==> src/rtl/pong_pkg.sv <==
// Shared types and geometry for the pong ball path: FSM state, coordinate
// width, default field/paddle dimensions and small arithmetic helpers.
package pong_pkg;

  localparam int COORD_W = 10;
  localparam int CALC_W  = 12;

  localparam int SCREEN_W_DEF      = 640;
  localparam int SCREEN_H_DEF      = 480;
  localparam int BALL_SIZE_DEF     = 8;
  localparam int PADDLE_W_DEF      = 8;
  localparam int PADDLE_H_DEF      = 64;
  localparam int PADDLE_GAP_DEF    = 16;
  localparam int SPEED_DEF         = 2;
  localparam int MAX_SPEED_DEF     = 6;
  localparam int SERVE_STROBES_DEF = 60;

  typedef enum logic [0:0] {
    SERVE = 1'b0,
    PLAY  = 1'b1
  } state_t;

  typedef logic [COORD_W-1:0]       coord_t;
  typedef logic signed [CALC_W-1:0] scalc_t;

  // Coordinates are unsigned; widen with zero bits before signed arithmetic.
  function automatic scalc_t to_calc(input coord_t c);
    return scalc_t'({{(CALC_W-COORD_W){1'b0}}, c});
  endfunction

  function automatic scalc_t with_sign(input logic neg, input scalc_t mag);
    return neg ? -mag : mag;
  endfunction

  function automatic scalc_t sat_inc(input scalc_t v, input scalc_t ceil);
    return (v >= ceil) ? ceil : v + scalc_t'(1);
  endfunction

endpackage

==> src/rtl/pong_axis_step.sv <==
// One-axis ball step: adds the signed velocity, clamps to the low/high
// limits and reflects the velocity away from whichever limit was reached.
module pong_axis_step
  import pong_pkg::*;
(
  input  coord_t pos,
  input  scalc_t vel,
  input  scalc_t lim_lo,
  input  scalc_t lim_hi,
  output scalc_t raw,
  output coord_t next_pos,
  output scalc_t next_vel,
  output logic   hit_low,
  output logic   hit_high
);

  scalc_t mag;

  assign raw = to_calc(pos) + vel;
  assign mag = vel[CALC_W-1] ? -vel : vel;

  // Low limit is tested first so a degenerate field still resolves cleanly.
  always_comb begin
    next_pos = coord_t'(raw);
    next_vel = vel;
    hit_low  = 1'b0;
    hit_high = 1'b0;
    if (raw <= lim_lo) begin
      hit_low  = 1'b1;
      next_pos = coord_t'(lim_lo);
      next_vel = mag;
    end else if (raw >= lim_hi) begin
      hit_high = 1'b1;
      next_pos = coord_t'(lim_hi);
      next_vel = -mag;
    end
  end

endmodule

==> src/rtl/pong_ball_ctrl.sv <==
// Ball motion controller: serve delay, wall and paddle bounces, score pulses.
// Defining PONG_BALL_SPEEDUP_EN adds a saturating speed-up on paddle hits.
module pong_ball_ctrl
  import pong_pkg::*;
#(
  parameter int SCREEN_W      = SCREEN_W_DEF,
  parameter int SCREEN_H      = SCREEN_H_DEF,
  parameter int BALL_SIZE     = BALL_SIZE_DEF,
  parameter int PADDLE_W      = PADDLE_W_DEF,
  parameter int PADDLE_H      = PADDLE_H_DEF,
  parameter int PADDLE_GAP    = PADDLE_GAP_DEF,
  parameter int SPEED         = SPEED_DEF,
  parameter int MAX_SPEED     = MAX_SPEED_DEF,
  parameter int SERVE_STROBES = SERVE_STROBES_DEF
) (
  input  logic               clk_i,
  input  logic               rst_i,
  input  logic               strobe_i,
  input  logic [COORD_W-1:0] paddle_l_y_i,
  input  logic [COORD_W-1:0] paddle_r_y_i,
  output logic [COORD_W-1:0] ball_x_o,
  output logic [COORD_W-1:0] ball_y_o,
  output logic               serving_o,
  output logic               score_l_o,
  output logic               score_r_o
);

  localparam coord_t XC     = coord_t'((SCREEN_W - BALL_SIZE) / 2);
  localparam coord_t YC     = coord_t'((SCREEN_H - BALL_SIZE) / 2);
  localparam scalc_t LIM_0  = scalc_t'(0);
  localparam scalc_t X_MAX  = scalc_t'(SCREEN_W - BALL_SIZE);
  localparam scalc_t Y_MAX  = scalc_t'(SCREEN_H - BALL_SIZE);
  localparam scalc_t FACE_L = scalc_t'(PADDLE_GAP + PADDLE_W);
  localparam scalc_t FACE_R = scalc_t'(SCREEN_W - PADDLE_GAP - PADDLE_W - BALL_SIZE);
  localparam int     CNT_W  = (SERVE_STROBES > 1) ? $clog2(SERVE_STROBES) : 1;
  localparam logic [CNT_W-1:0] CNT_LOAD = CNT_W'(SERVE_STROBES - 1);

  state_t           state;
  coord_t           ball_x;
  coord_t           ball_y;
  logic             dx_neg;
  logic             dy_neg;
  logic [CNT_W-1:0] serve_cnt;

  scalc_t speed;
  scalc_t dx;
  scalc_t dy;
  scalc_t nx;
  scalc_t y_raw;
  coord_t x_step;
  coord_t y_step;
  scalc_t x_vel_nxt;
  scalc_t y_vel_nxt;
  logic   x_lo;
  logic   x_hi;
  logic   y_lo;
  logic   y_hi;
  scalc_t by;
  scalc_t pl;
  scalc_t pr;
  logic   overlap_l;
  logic   overlap_r;
  logic   hit_l;
  logic   hit_r;
  logic   miss_l;
  logic   miss_r;
  logic   play_step;
  coord_t x_nxt;
  logic   dx_neg_nxt;

  assign dx = with_sign(dx_neg, speed);
  assign dy = with_sign(dy_neg, speed);

  pong_axis_step u_step_x (
    .pos      (ball_x),
    .vel      (dx),
    .lim_lo   (LIM_0),
    .lim_hi   (X_MAX),
    .raw      (nx),
    .next_pos (x_step),
    .next_vel (x_vel_nxt),
    .hit_low  (x_lo),
    .hit_high (x_hi)
  );

  pong_axis_step u_step_y (
    .pos      (ball_y),
    .vel      (dy),
    .lim_lo   (LIM_0),
    .lim_hi   (Y_MAX),
    .raw      (y_raw),
    .next_pos (y_step),
    .next_vel (y_vel_nxt),
    .hit_low  (y_lo),
    .hit_high (y_hi)
  );

  // Paddle contact needs the ball to cross the face this step and to share
  // at least one row with the paddle.
  assign by        = to_calc(ball_y);
  assign pl        = to_calc(paddle_l_y_i);
  assign pr        = to_calc(paddle_r_y_i);
  assign overlap_l = (by + scalc_t'(BALL_SIZE) > pl) && (by < pl + scalc_t'(PADDLE_H));
  assign overlap_r = (by + scalc_t'(BALL_SIZE) > pr) && (by < pr + scalc_t'(PADDLE_H));

  assign hit_l  = dx_neg  && (nx <= FACE_L) && (to_calc(ball_x) >= FACE_L) && overlap_l;
  assign hit_r  = !dx_neg && (nx >= FACE_R) && (to_calc(ball_x) <= FACE_R) && overlap_r;
  assign miss_l = dx_neg  && !hit_l && x_lo;
  assign miss_r = !dx_neg && !hit_r && x_hi;

  assign play_step  = strobe_i && (state == PLAY);
  assign x_nxt      = hit_l ? coord_t'(FACE_L) : (hit_r ? coord_t'(FACE_R) : x_step);
  assign dx_neg_nxt = hit_l ? 1'b0 : (hit_r ? 1'b1 : dx_neg);

`ifdef PONG_BALL_SPEEDUP_EN
  scalc_t speed_q;

  // Speed magnitude is shared by both axes and falls back to SPEED on a miss.
  always_ff @(posedge clk_i or posedge rst_i) begin
    if (rst_i) begin
      speed_q <= scalc_t'(SPEED);
    end else if (play_step) begin
      if (miss_l || miss_r) begin
        speed_q <= scalc_t'(SPEED);
      end else if (hit_l || hit_r) begin
        speed_q <= sat_inc(speed_q, scalc_t'(MAX_SPEED));
      end
    end
  end

  assign speed = speed_q;
`else
  assign speed = scalc_t'(SPEED);
`endif

  logic unused_bits;
  assign unused_bits = ^{x_vel_nxt, y_raw, y_lo, y_hi, 32'(MAX_SPEED)};

  // A miss re-centres the ball and aims the next serve at the conceding side.
  always_ff @(posedge clk_i or posedge rst_i) begin
    if (rst_i) begin
      state     <= SERVE;
      serving_o <= 1'b1;
      ball_x    <= XC;
      ball_y    <= YC;
      dx_neg    <= 1'b0;
      dy_neg    <= 1'b0;
      serve_cnt <= CNT_LOAD;
      score_l_o <= 1'b0;
      score_r_o <= 1'b0;
    end else begin
      score_l_o <= 1'b0;
      score_r_o <= 1'b0;
      if (strobe_i) begin
        case (state)
          SERVE: begin
            if (serve_cnt == '0) begin
              state     <= PLAY;
              serving_o <= 1'b0;
            end else begin
              serve_cnt <= serve_cnt - 1'b1;
            end
          end
          PLAY: begin
            if (miss_l || miss_r) begin
              state     <= SERVE;
              serving_o <= 1'b1;
              serve_cnt <= CNT_LOAD;
              ball_x    <= XC;
              ball_y    <= YC;
              dx_neg    <= miss_l;
              score_r_o <= miss_l;
              score_l_o <= miss_r;
            end else begin
              ball_x <= x_nxt;
              ball_y <= y_step;
              dx_neg <= dx_neg_nxt;
              dy_neg <= y_vel_nxt[CALC_W-1];
            end
          end
          default: begin
            state     <= SERVE;
            serving_o <= 1'b1;
          end
        endcase
      end
    end
  end

  assign ball_x_o = ball_x;
  assign ball_y_o = ball_y;

endmodule
==> config.mk <==
export PLATFORM = ihp-sg13g2
export DESIGN_NAME = pong_ball_ctrl
export DESIGN_NICKNAME = d
export VERILOG_FILES = /design/src/rtl/pong_pkg.sv /design/src/rtl/pong_axis_step.sv /design/src/rtl/pong_ball_ctrl.sv
export SDC_FILE = /design/constraint.sdc
export NUM_CORES = 1
export LEC_CHECK = 0
export ABC_AREA = 1
export BUFFER_PORTS_ARGS = -buffer_cell sg13g2_buf_4
export CAP_MARGIN = 20
export CORE_UTILIZATION = 29
export DETAILED_ROUTE_END_ITERATION = 8
export SYNTH_ARGS = -nofsm -noshare
export SYNTH_HDL_FRONTEND = slang
export SYNTH_SLANG_ARGS = --single-unit
==> constraint.sdc <==
create_clock -name clk_i -period 3.1 [get_ports clk_i]
set_input_delay 0.62 -clock clk_i [delete_from_list [all_inputs] [get_ports clk_i]]
set_output_delay 0.62 -clock clk_i [all_outputs]
set_load 0.02 [all_outputs]
# --- Yosys cells after proc, flatten, opt, wreduce, memory -nomap -nowiden ---
# Index checks and enable logic that the tools add are counted.
totals:
  regBits: 32
  in_bits: 23
  out_inout_bits: 23
  wordCells: 91
op_classes:
  addsub: 8
  order_cmp: 12
  eq_ne: 3
  mux: 34
  n_bitwise: 2
  n_reduce_logical: 23
op_table:
  columns: ["op", "count"]
  rows:
  - ["2-to-1 mux 10 bit", 8]
  - ["2-to-1 mux 12 bit", 5]
  - ["adder 11 x 12 -> 12 bit", 2]
  - [">= comparator 12 x 11 -> 1 bit (second input constant)", 2]
  - ["less-or-equal comparator 12 x 1 -> 1 bit (second input constant)", 2]
  - ["negator 12 bit", 2]
  - ["adder 10 x 7 -> 11 bit (second input constant)", 2]
  - ["< comparator 10 x 11 -> 1 bit", 2]
  - ["2-to-1 mux 1 bit", 16]
  - [">= comparator 12 x 10 -> 1 bit (second input constant)", 1]
  - ["greater-than comparator 12 x 11 -> 1 bit", 1]
  - ["less-or-equal comparator 12 x 6 -> 1 bit (second input constant)", 1]
  - ["logical AND 1 bit", 12]
  - ["2-to-1 mux 6 bit", 2]
  - ["one-hot mux 6 bit (2 select lines)", 1]
  - ["AND reduction 3 bit", 4]
  - ["adder 10 x 4 -> 11 bit (second input constant)", 1]
  - ["greater-than comparator 11 x 10 -> 1 bit", 1]
  - [">= comparator 10 x 5 -> 1 bit (second input constant)", 1]
  - ["less-or-equal comparator 10 bit (second input constant)", 1]
  - ["zero test 6 bit", 1]
  - ["subtractor 6 x 1 -> 6 bit (second input constant)", 1]
  - ["!= test 2 bit (second input constant)", 2]
  - ["one-hot mux 1 bit (2 select lines)", 2]
  - ["other kinds (6)", 9]

# --- Longest topological paths before layout ---
# Gate-level depths: netlist (run 1).
depth:
  ltp_word: 13
  mapped_depth: 23
  depth_no_buf: 22

# --- Hierarchy ---
# A second synthesis (run 1) with hierarchy kept.
unflattened:
  cells_unflattened: 1050
  area_unflattened_um2: 10117.7
modules_own_cells:
  columns: ["mod", "instances", "cells_each", "area_each_um2", "seq_area_each_um2"]
  rows:
  - ["pong_axis_step", 2, 346, 2928.1, 0.0]
  - ["pong_ball_ctrl", 1, 358, 4261.5, 1567.6]

# --- Worst setup path before layout (run 1) ---
# OpenSTA, ideal clock, no wires.
synth_timing:
  kind: "in2reg"
  start: "input port paddle_l_y_i[1]"
  end: "register dx_neg"
  setup_ns: 0.119
  arrival_time_ns: 1.564
  required_ns: 2.981
  setup_slack_ns: 1.417
  cell_stages: 17
  path_buffers: 0
  cell_sequence: "nor2_1 > nand3b_1 > nand2_1 > o21ai_1 > nand2_1 > nand2_1 > nand2_1 > nand2_1 > nand2_1 > nand2_1 > nand2_1 > nor2_1 > nand2_2 > a21oi_1 > inv_1 > nand3_1 > nand2_1"
synth_between:
  elab_chain_cells: 10
  elab_cells_between_ends: 13
  classes_between: "1 x add/sub; 2 x order compare; 2 x mux; 8 x reduce/logical"
synth_lines:
  columns: ["element", "line_no", "rtl"]
  rows:
  - ["from (decl)", "pong_ball_ctrl.sv:19", "input logic [COORD_W-1:0] paddle_l_y_i,"]
  - ["adder 10 x 7 -> 11 bit", "pong_ball_ctrl.sv:103", "assign overlap_l = (by + scalc_t'(BALL_SIZE) > pl) && (by < pl + scalc_t'(PADDLE_H));"]
  - ["< comparator 10 x 11 -> 1 bit", "pong_ball_ctrl.sv:103", null]
  - ["logical AND 1 bit *", "pong_ball_ctrl.sv:103", null]
  - ["logical AND 1 bit *", "pong_ball_ctrl.sv:106", "assign hit_l = dx_neg && (nx <= FACE_L) && (to_calc(ball_x) >= FACE_L) && overlap_l;"]
  - ["zero test 1 bit", "pong_ball_ctrl.sv:108", "assign miss_l = dx_neg && !hit_l && x_lo;"]
  - ["logical AND 1 bit (2 in a row)", "pong_ball_ctrl.sv:108", null]
  - ["logical OR 1 bit", "pong_ball_ctrl.sv:165", "if (miss_l || miss_r) begin"]
  - ["nonzero test 3 bit (no source line)", null, null]
  - ["AND reduction 3 bit (no source line)", null, null]
  - ["to (signal assigned)", "pong_ball_ctrl.sv:171", "dx_neg <= miss_l;"]
  - ["to (signal assigned)", "pong_ball_ctrl.sv:177", "dx_neg <= dx_neg_nxt;"]
  - ["to (decl)", "pong_ball_ctrl.sv:41", "logic dx_neg;"]
# Mark *: on every way between the ends. The rest lies on a longest branch, timed or not.
# A chain may end at the register's enable or synchronous reset.

# --- Worst setup path in the final report (run 1) ---
layout_timing:
  start: "register dx_neg"
  end: "register ball_y[1], in the netlist ball_y_o[1]"
layout_between:
  elab_chain_cells: 11
  elab_cells_between_ends: 24
  classes_between: "1 x add/sub; 4 x order compare; 5 x mux; 14 x reduce/logical"
layout_lines:
  columns: ["element", "line_no", "rtl"]
  rows:
  - ["2-to-1 mux 12 bit", "pong_pkg.sv:32", "return neg ? -mag : mag;"]
  - ["adder 11 x 12 -> 12 bit", "pong_axis_step.sv:19", "assign raw = to_calc(pos) + vel;"]
  - ["less-or-equal comparator 12 x 6 -> 1 bit / >= comparator 12 x 11 -> 1 bit (equally long branches)", "pong_ball_ctrl.sv:106, pong_ball_ctrl.sv:107", null]
  - ["logical AND 1 bit (on tied branches) (3 in a row)", "pong_ball_ctrl.sv:106, pong_ball_ctrl.sv:107", null]
  - ["zero test 1 bit (on tied branches)", "pong_ball_ctrl.sv:108, pong_ball_ctrl.sv:109", null]
  - ["logical AND 1 bit (on tied branches) (2 in a row)", "pong_ball_ctrl.sv:108, pong_ball_ctrl.sv:109", null]
  - ["logical OR 1 bit *", "pong_ball_ctrl.sv:165", null]
  - ["2-to-1 mux 10 bit *", "pong_ball_ctrl.sv:165", null]
  - ["to (signal assigned)", "pong_ball_ctrl.sv:176", "ball_y <= y_step;"]
  - ["to (decl)", "pong_ball_ctrl.sv:40", "coord_t ball_y;"]
# Marked as above.

==> results_dict.tcl, run 1 <==
set metrics [dict create \
    seq_area_frac_synth_pct 26.4 \
    rows 35 \
    grt_pass1_wl_mm 17.8 \
    drt-metal2-wl_mm 6.08 \
    syn2layout_area_growth_pct 13.1 \
    required_ns 3.19 \
    cts_resized 0 \
    ys_ff_latch 29 \
    route.metal4.wl_um 193 \
    run_status "completed" \
    worst_pin_slew_ns 0.360 \
    diodes 0 \
    syn-cell-area_um2 5390 \
    fanout_violations 0 \
    postSynthAreaPerCell_um2 11.1 \
    gp_congestion 0.456 \
    track_usage_pct 5.18 \
    ys.flop_type "dfrbpq_1" \
    dr.pass1.iters 4 \
    cp_cell_sequence "inv_16 -> buf_1 -> nand2_1 -> nor2b_1 -> nand2_2 -> nand2_2 -> nand3_1 -> nand2_2 -> nand3_1 -> nor2_2 -> nor2_2 -> nand3_1 -> nand2_2 -> nor2_2 -> buf_1 -> nand3b_1 -> o21ai_1" \
    antenna_left 0 \
    critical_path.endpoint_type "flop" \
    clkLatencyLatePin_ns 0.22 \
    finalSetupViolCount 0 \
    dieArea_um2 29300 \
    crit_fanout 8 \
    maxSlewHeadroom_pct 85.6 \
    portBuffers 42 \
    top_layer "Metal4" \
    rsz0062_at_grt "false" \
    drt_iter0_markers 181 \
    dpl.hpwl_mm 8.96 \
    regArea_um2 1420 \
    nFillCells 1241 \
    start_util_pct 30.0 \
    hold_buffers 0 \
    slew_viol_final 0 \
    clock-root-buffer "buf_4" \
    critPathMaxStageDelay_ns 0.38 \
    max_cap_violations 0 \
    grt_max_degree 9 \
    cts_sinks 29 \
    synth_cell_type_count 32 \
    multiInputGateArea_um2 3380 \
    post-route-drc-count 0 \
    ctsHtreeMaxLevel 3 \
    routedWlPerCell_um 19.9 \
    yosys_warnings 1 \
    wl_metal3_mm 4.55 \
    crit_arrival_ns 2.26 \
    antenna_found_initial 0 \
    vias_per_cell 5.54 \
    layout_common_cells "nand2_1, inv_1, buf_4" \
    final_net_count 565 \
    worstSetupPathType "reg -> reg" \
    grt_pass1_vias 3013 \
    crit_slowest_cell "dfrbpq_1" \
    fin_crit_sh_pct 70.0 \
    start_kind "flop" \
    cp_common_cell "nand2_2" \
    taps 0 \
    die_h_um 171 \
    layout-drive-gt1-share_pct 16.6 \
    cts_tree "built" \
    min_period_ns 2.17 \
    cts_setup_buffers 0 \
    placed_cell_area_um2 5940 \
    final_common_cell "nand2_1" \
    fin_worst_skew_ns 0.00809 \
    holdCritPathClass "reg -> reg" \
    synth_cells 487 \
    fin_area_um2 6090 \
    clock_path_buffers 2 \
    clkTransAtPathRegs_ns 0.04 \
    io_pins 46 \
    fmax_mhz 461 \
    core_um2 18000 \
    setup_tns_ns 0 \
    wirelength_mm 10.8 \
    grt_remaining_overflow 0 \
    hold_viol_final 0 \
    num_vias 3008 \
    die_w_um 171 \
    cts_buffers 9 \
]
==> path summary, 6_finish.rpt <==
kind                            cells past startpoint  slack, ns                       to                  start
min in group asynchronous                           2       0.79       dx_neg$_DFFE_PP0P_                  rst_i
max in group asynchronous                           3       1.99      score_l_o$_DFF_PP0_                  rst_i
worst max-delay path                               17       0.93  ball_y_o[1]$_DFFE_PP0P_     dx_neg$_DFFE_PP0P_
worst min register to register                      2       0.29    serving_o$_DFFE_PP1P_  serving_o$_DFFE_PP1P_
worst max register to register                     17       0.93  ball_y_o[1]$_DFFE_PP0P_     dx_neg$_DFFE_PP0P_
worst min-delay path                                2       0.29    serving_o$_DFFE_PP1P_  serving_o$_DFFE_PP1P_
==> sequential cells by signal (all words and copies together), names as in the netlist <==
| signal | count |
|---|---|
| dx_neg | 1 |
| dy_neg | 1 |
| serve_cnt | 6 |
| state | 1 |
| ball_y_o | 8 |
| ball_x_o | 9 |
| score_r_o | 1 |
| serving_o | 1 |
| score_l_o | 1 |
==> cells by family after synthesis <==
group           Yosys count  synth area share (%)
xor+xnor                 31                  8.36
simple gates            281                  43.1
other cells               1                 0.135
compound gates           64                  11.3
buf+inv                  81                  10.7
flops                    29                  26.4
==> final cells by class <==
| type | count | area share (%) |
|---|---|---|
| inverters | 66 | 6.56 |
| repair buffers | 57 | 11.8 |
| clock inverters | 3 | 0.268 |
| flip-flops and latches | 29 | 23.3 |
| clock buffers | 9 | 2.15 |
| multi-input cells | 376 | 55.5 |
| tie cells | 3 | 0.358 |
==> metrics by stage <==
stage | hold WS (ns) | worst slack, ns | std cells | util (%)
after CTS | 0.293 | 0.956 | 543 | 33.9
after global placement | 0.281 | 1.05 | 531 | 33.1
final | 0.288 | 0.930 | 543 | 33.9
after global routing | 0.313 | 0.750 | 543 | 33.9
after detailed placement | 0.282 | 0.969 | 531 | 33.1
after floorplan | 0.265 | 1.42 | 489 | -
==> cells in the mapped netlist (2+ instances only) <==
library cell    n  share of area [%]
nand2b_1       16                2.7
nor2b_1        11                1.9
o21ai_1        32                5.4
buf_1           9                1.2
inv_2           3               0.40
nor2_2         10                2.0
dfrbpq_1       29                 26
nand4_1         6                1.2
nor2_1         46                6.2
nor3_1          7                1.2
a21oi_1        19                3.2
nand3_1        23                3.9
nand2_2        21                4.2
and2_1          2               0.34
inv_1          61                6.2
nand2_1       131                 18
xnor2_1        24                6.5
nand3b_1        4               0.94
xor2_1          7                1.9
a22oi_1        11                2.2
nor2b_2         2               0.47
buf_2           3               0.51
==> critical path: cells and delay by family, from the launching register on <==
| family | cells | cell delay, ns |
|---|---|---|
| flip-flops | 1 | 0.38 |
| AO/OA/AOI/OAI | 1 | 0.05 |
| buffers and inverters | 3 | 0.39 |
| AND/OR/NAND/NOR | 13 | 1.21 |
==> per-layer routing <==
layer / track usage [%] / up-vias
Metal1: - / 1653
Metal2: 13.3 / 1314
Metal3: 7.89 / 41
Metal4: 0.0776 / 0
Metal5: 0 / -
Power of run 1 is not shown: default switching activity piles up to over one toggle a cycle in this logic, so the estimate is an artifact.
==> inputs of run 2 (changes only) <==
==> constraint.sdc (replaced) <==
create_clock -name clk_i -period 2 [get_ports clk_i]
set_input_delay 0.4 -clock clk_i [delete_from_list [all_inputs] [get_ports clk_i]]
set_output_delay 0.4 -clock clk_i [all_outputs]
set_load 0.02 [all_outputs]
==> run 2 against run 1 <==
  * Register-to-register slack got worse by 0.79 ns
  * Design area rose by 2.6%
  * Non-clock buffer count rose by 16
  * Utilization grew 0.88 points
  * First-iteration DRC count rose by 6.6%
  * Critical path depth rose by 4
  * Final cell count up 2.9%
  * Global-route usage barely moved
  * Critical endpoint is now serve_cnt[4]$_DFFE_PP1P_
  * Highest routed layer unchanged
==> results_dict.tcl, run 2 (synthesized netlist as in run 1, its figures left out) <==
set metrics [dict create \
    final_net_count 581 \
    slew_viol_final 0 \
    grt_pass1_vias 3094 \
    crit_slowest_cell "dfrbpq_2" \
    timing.hold.ws_ns 0.287 \
    routedWlPerCell_um 19.7 \
    path_buf_inv 4 \
    grt.busiest_layer "Metal2" \
    maxSlewHeadroom_pct 90.4 \
    clock_path_buffers 2 \
    clkTransAtPathRegs_ns 0.04 \
    fmax_mhz 538 \
    grt_remaining_overflow 0 \
    fanout_violations 0 \
    cts_buffers 9 \
    io_pins 46 \
    grt_util_metal4_pct 0.0155 \
    setup_tns_ns 0 \
    critical_path.endpoint_type "flop" \
    dieArea_um2 29300 \
    vias_per_cell 5.55 \
    r2r_end "serve_cnt[4]$_DFFE_PP1P_" \
    core_um2 18000 \
    ff2ff_path_depth 21 \
    pre_cts_ws_ns 0.0335 \
    wirelength_mm 11.0 \
    cts_tree "built" \
    syn2layout_area_growth_pct 16.0 \
    grt_pass1_wl_mm 17.9 \
    layout_common_cells "nand2_1, inv_1, buf_4" \
    grt_use_metal2_pct 13.6 \
    post-route-drc-count 0 \
    cp_top_family "simple AND/OR/NAND/NOR gates" \
    cts_sinks 29 \
    ctsHtreeMaxLevel 3 \
    r2r_slack_ns 0.14 \
    reg2reg_from "dx_neg$_DFFE_PP0P_" \
    taps 0 \
    hp-start "serving_o$_DFFE_PP1P_" \
    hold_viol_final 0 \
    fin_worst_skew_ns 0.00690 \
    critPathMaxStageDelay_ns 0.22 \
    run_status "completed" \
    dr.pass1.iters 5 \
    num_vias 3100 \
    diodes 0 \
    track_usage_pct 5.22 \
    metal3_usage_pct 7.85 \
    clock-root-buffer "buf_4" \
    start_util_pct 30.0 \
    finalSetupViolCount 0 \
    holdCritPathClass "reg -> reg" \
    largest_register_ffs 9 \
    drt_iter0_markers 193 \
    grt_max_degree 9 \
    gp_congestion 0.455 \
    die_h_um 171 \
    antenna_left 0 \
    cp_cell_sequence "buf_8 -> inv_16 -> nor2_2 -> inv_1 -> o21ai_1 -> nand2_2 -> nand2_2 -> nand2_2 -> nand2_2 -> xnor2_1 -> nand2_1 -> or2_1 -> nand2b_1 -> nor2_1 -> nor2_1 -> nand2_2 -> inv_2 -> nand2_2 -> nand2_2 -> nand2_1 -> nand2_1" \
    min_period_ns 1.86 \
    crit_fanout 7 \
    clkLatencyLatePin_ns 0.22 \
    hold_depth 2 \
    rows 35 \
    portBuffers 42 \
    die_w_um 171 \
    fin_crit_sh_pct 92.9 \
    required_ns 2.10 \
    final_common_cell "nand2_1" \
    start_kind "flop" \
    worstSetupPathType "reg -> reg" \
    dpl.hpwl_mm 9.08 \
    worst_pin_slew_ns 0.241 \
    cp_common_cell "nand2_2" \
    max_cap_violations 0 \
    min_to "serving_o$_DFFE_PP1P_" \
    setup_slack_ns 0.143 \
    antenna_found_initial 0 \
    crit_arrival_ns 1.96 \
    layout-drive-gt1-share_pct 17.5 \
]
[run 2: changes by cell type in the layout (fill, tap and decap cells not counted), sizes merged]
cell  delta
buf     +16
[run 2: worst min-delay path: stages (launching register included)]
cell	delay (ns)
dfrbpq_1	0.18
nand2_1	0.04
nand2_1	0.04
[run 2: how the worst max path moves through the flow]
| stage | startpoint | to | slack [ns] | depth (start not counted) |
|---|---|---|---|---|
| after floorplan | ball_x_o[1]$_DFFE_PP0P_ | ball_y_o[1]$_DFFE_PP0P_ | 0.35 | 18 |
| final | dx_neg$_DFFE_PP0P_ | serve_cnt[4]$_DFFE_PP1P_ | 0.14 | 21 |
| after global placement | dx_neg$_DFFE_PP0P_ | serve_cnt[1]$_DFFE_PP1P_ | 0.1 | 17 |
| after global routing | ball_x_o[1]$_DFFE_PP0P_ | serve_cnt[2]$_DFFE_PP0P_ | -0.007 | 18 |
| after detailed placement | dx_neg$_DFFE_PP0P_ | dy_neg$_DFFE_PP0P_ | 0.03 | 18 |
| after CTS | dx_neg$_DFFE_PP0P_ | serve_cnt[4]$_DFFE_PP1P_ | 0.01 | 17 |
[run 2: repair_timing]
item	4_1_cts	5_1_grt
resized for setup	0	5
hold buffers	0	0
setup buffers	0	6
setup endpoints to repair	0	23
[run 2: final cells by class]
cell class / count / area, µm²
multi-input combinational: 376 / 3390
clock inverter: 3 / 16.3
tie: 3 / 21.8
clock buffer: 9 / 131
timing repair buffer: 73 / 862
inverter: 66 / 399
sequential: 29 / 1420
fill: 1237 / 11700
[run 2: per-layer routing]
layer / vias to the layer above / wire (µm) / share of wire (%)
Metal1: 1681 / - / -
Metal3: 65 / 4550 / 41
Metal2: 1354 / 6220 / 56
Metal5: - / 0 / 0
Metal4: 0 / 260 / 2.4
[run 2: through the flow]
step / util [%] / instances / instance area [µm²]
6_report: 34.8 / 559 / 6250
5_1_grt: 34.8 / 559 / 6250
4_1_cts: 34.3 / 553 / 6170
3_5_place_dp: 33.5 / 541 / 6020
3_3_place_gp: 33.5 / 541 / 6020
2_1_floorplan: - / 489 / 5400
Power of run 2 is left out for the same reason.
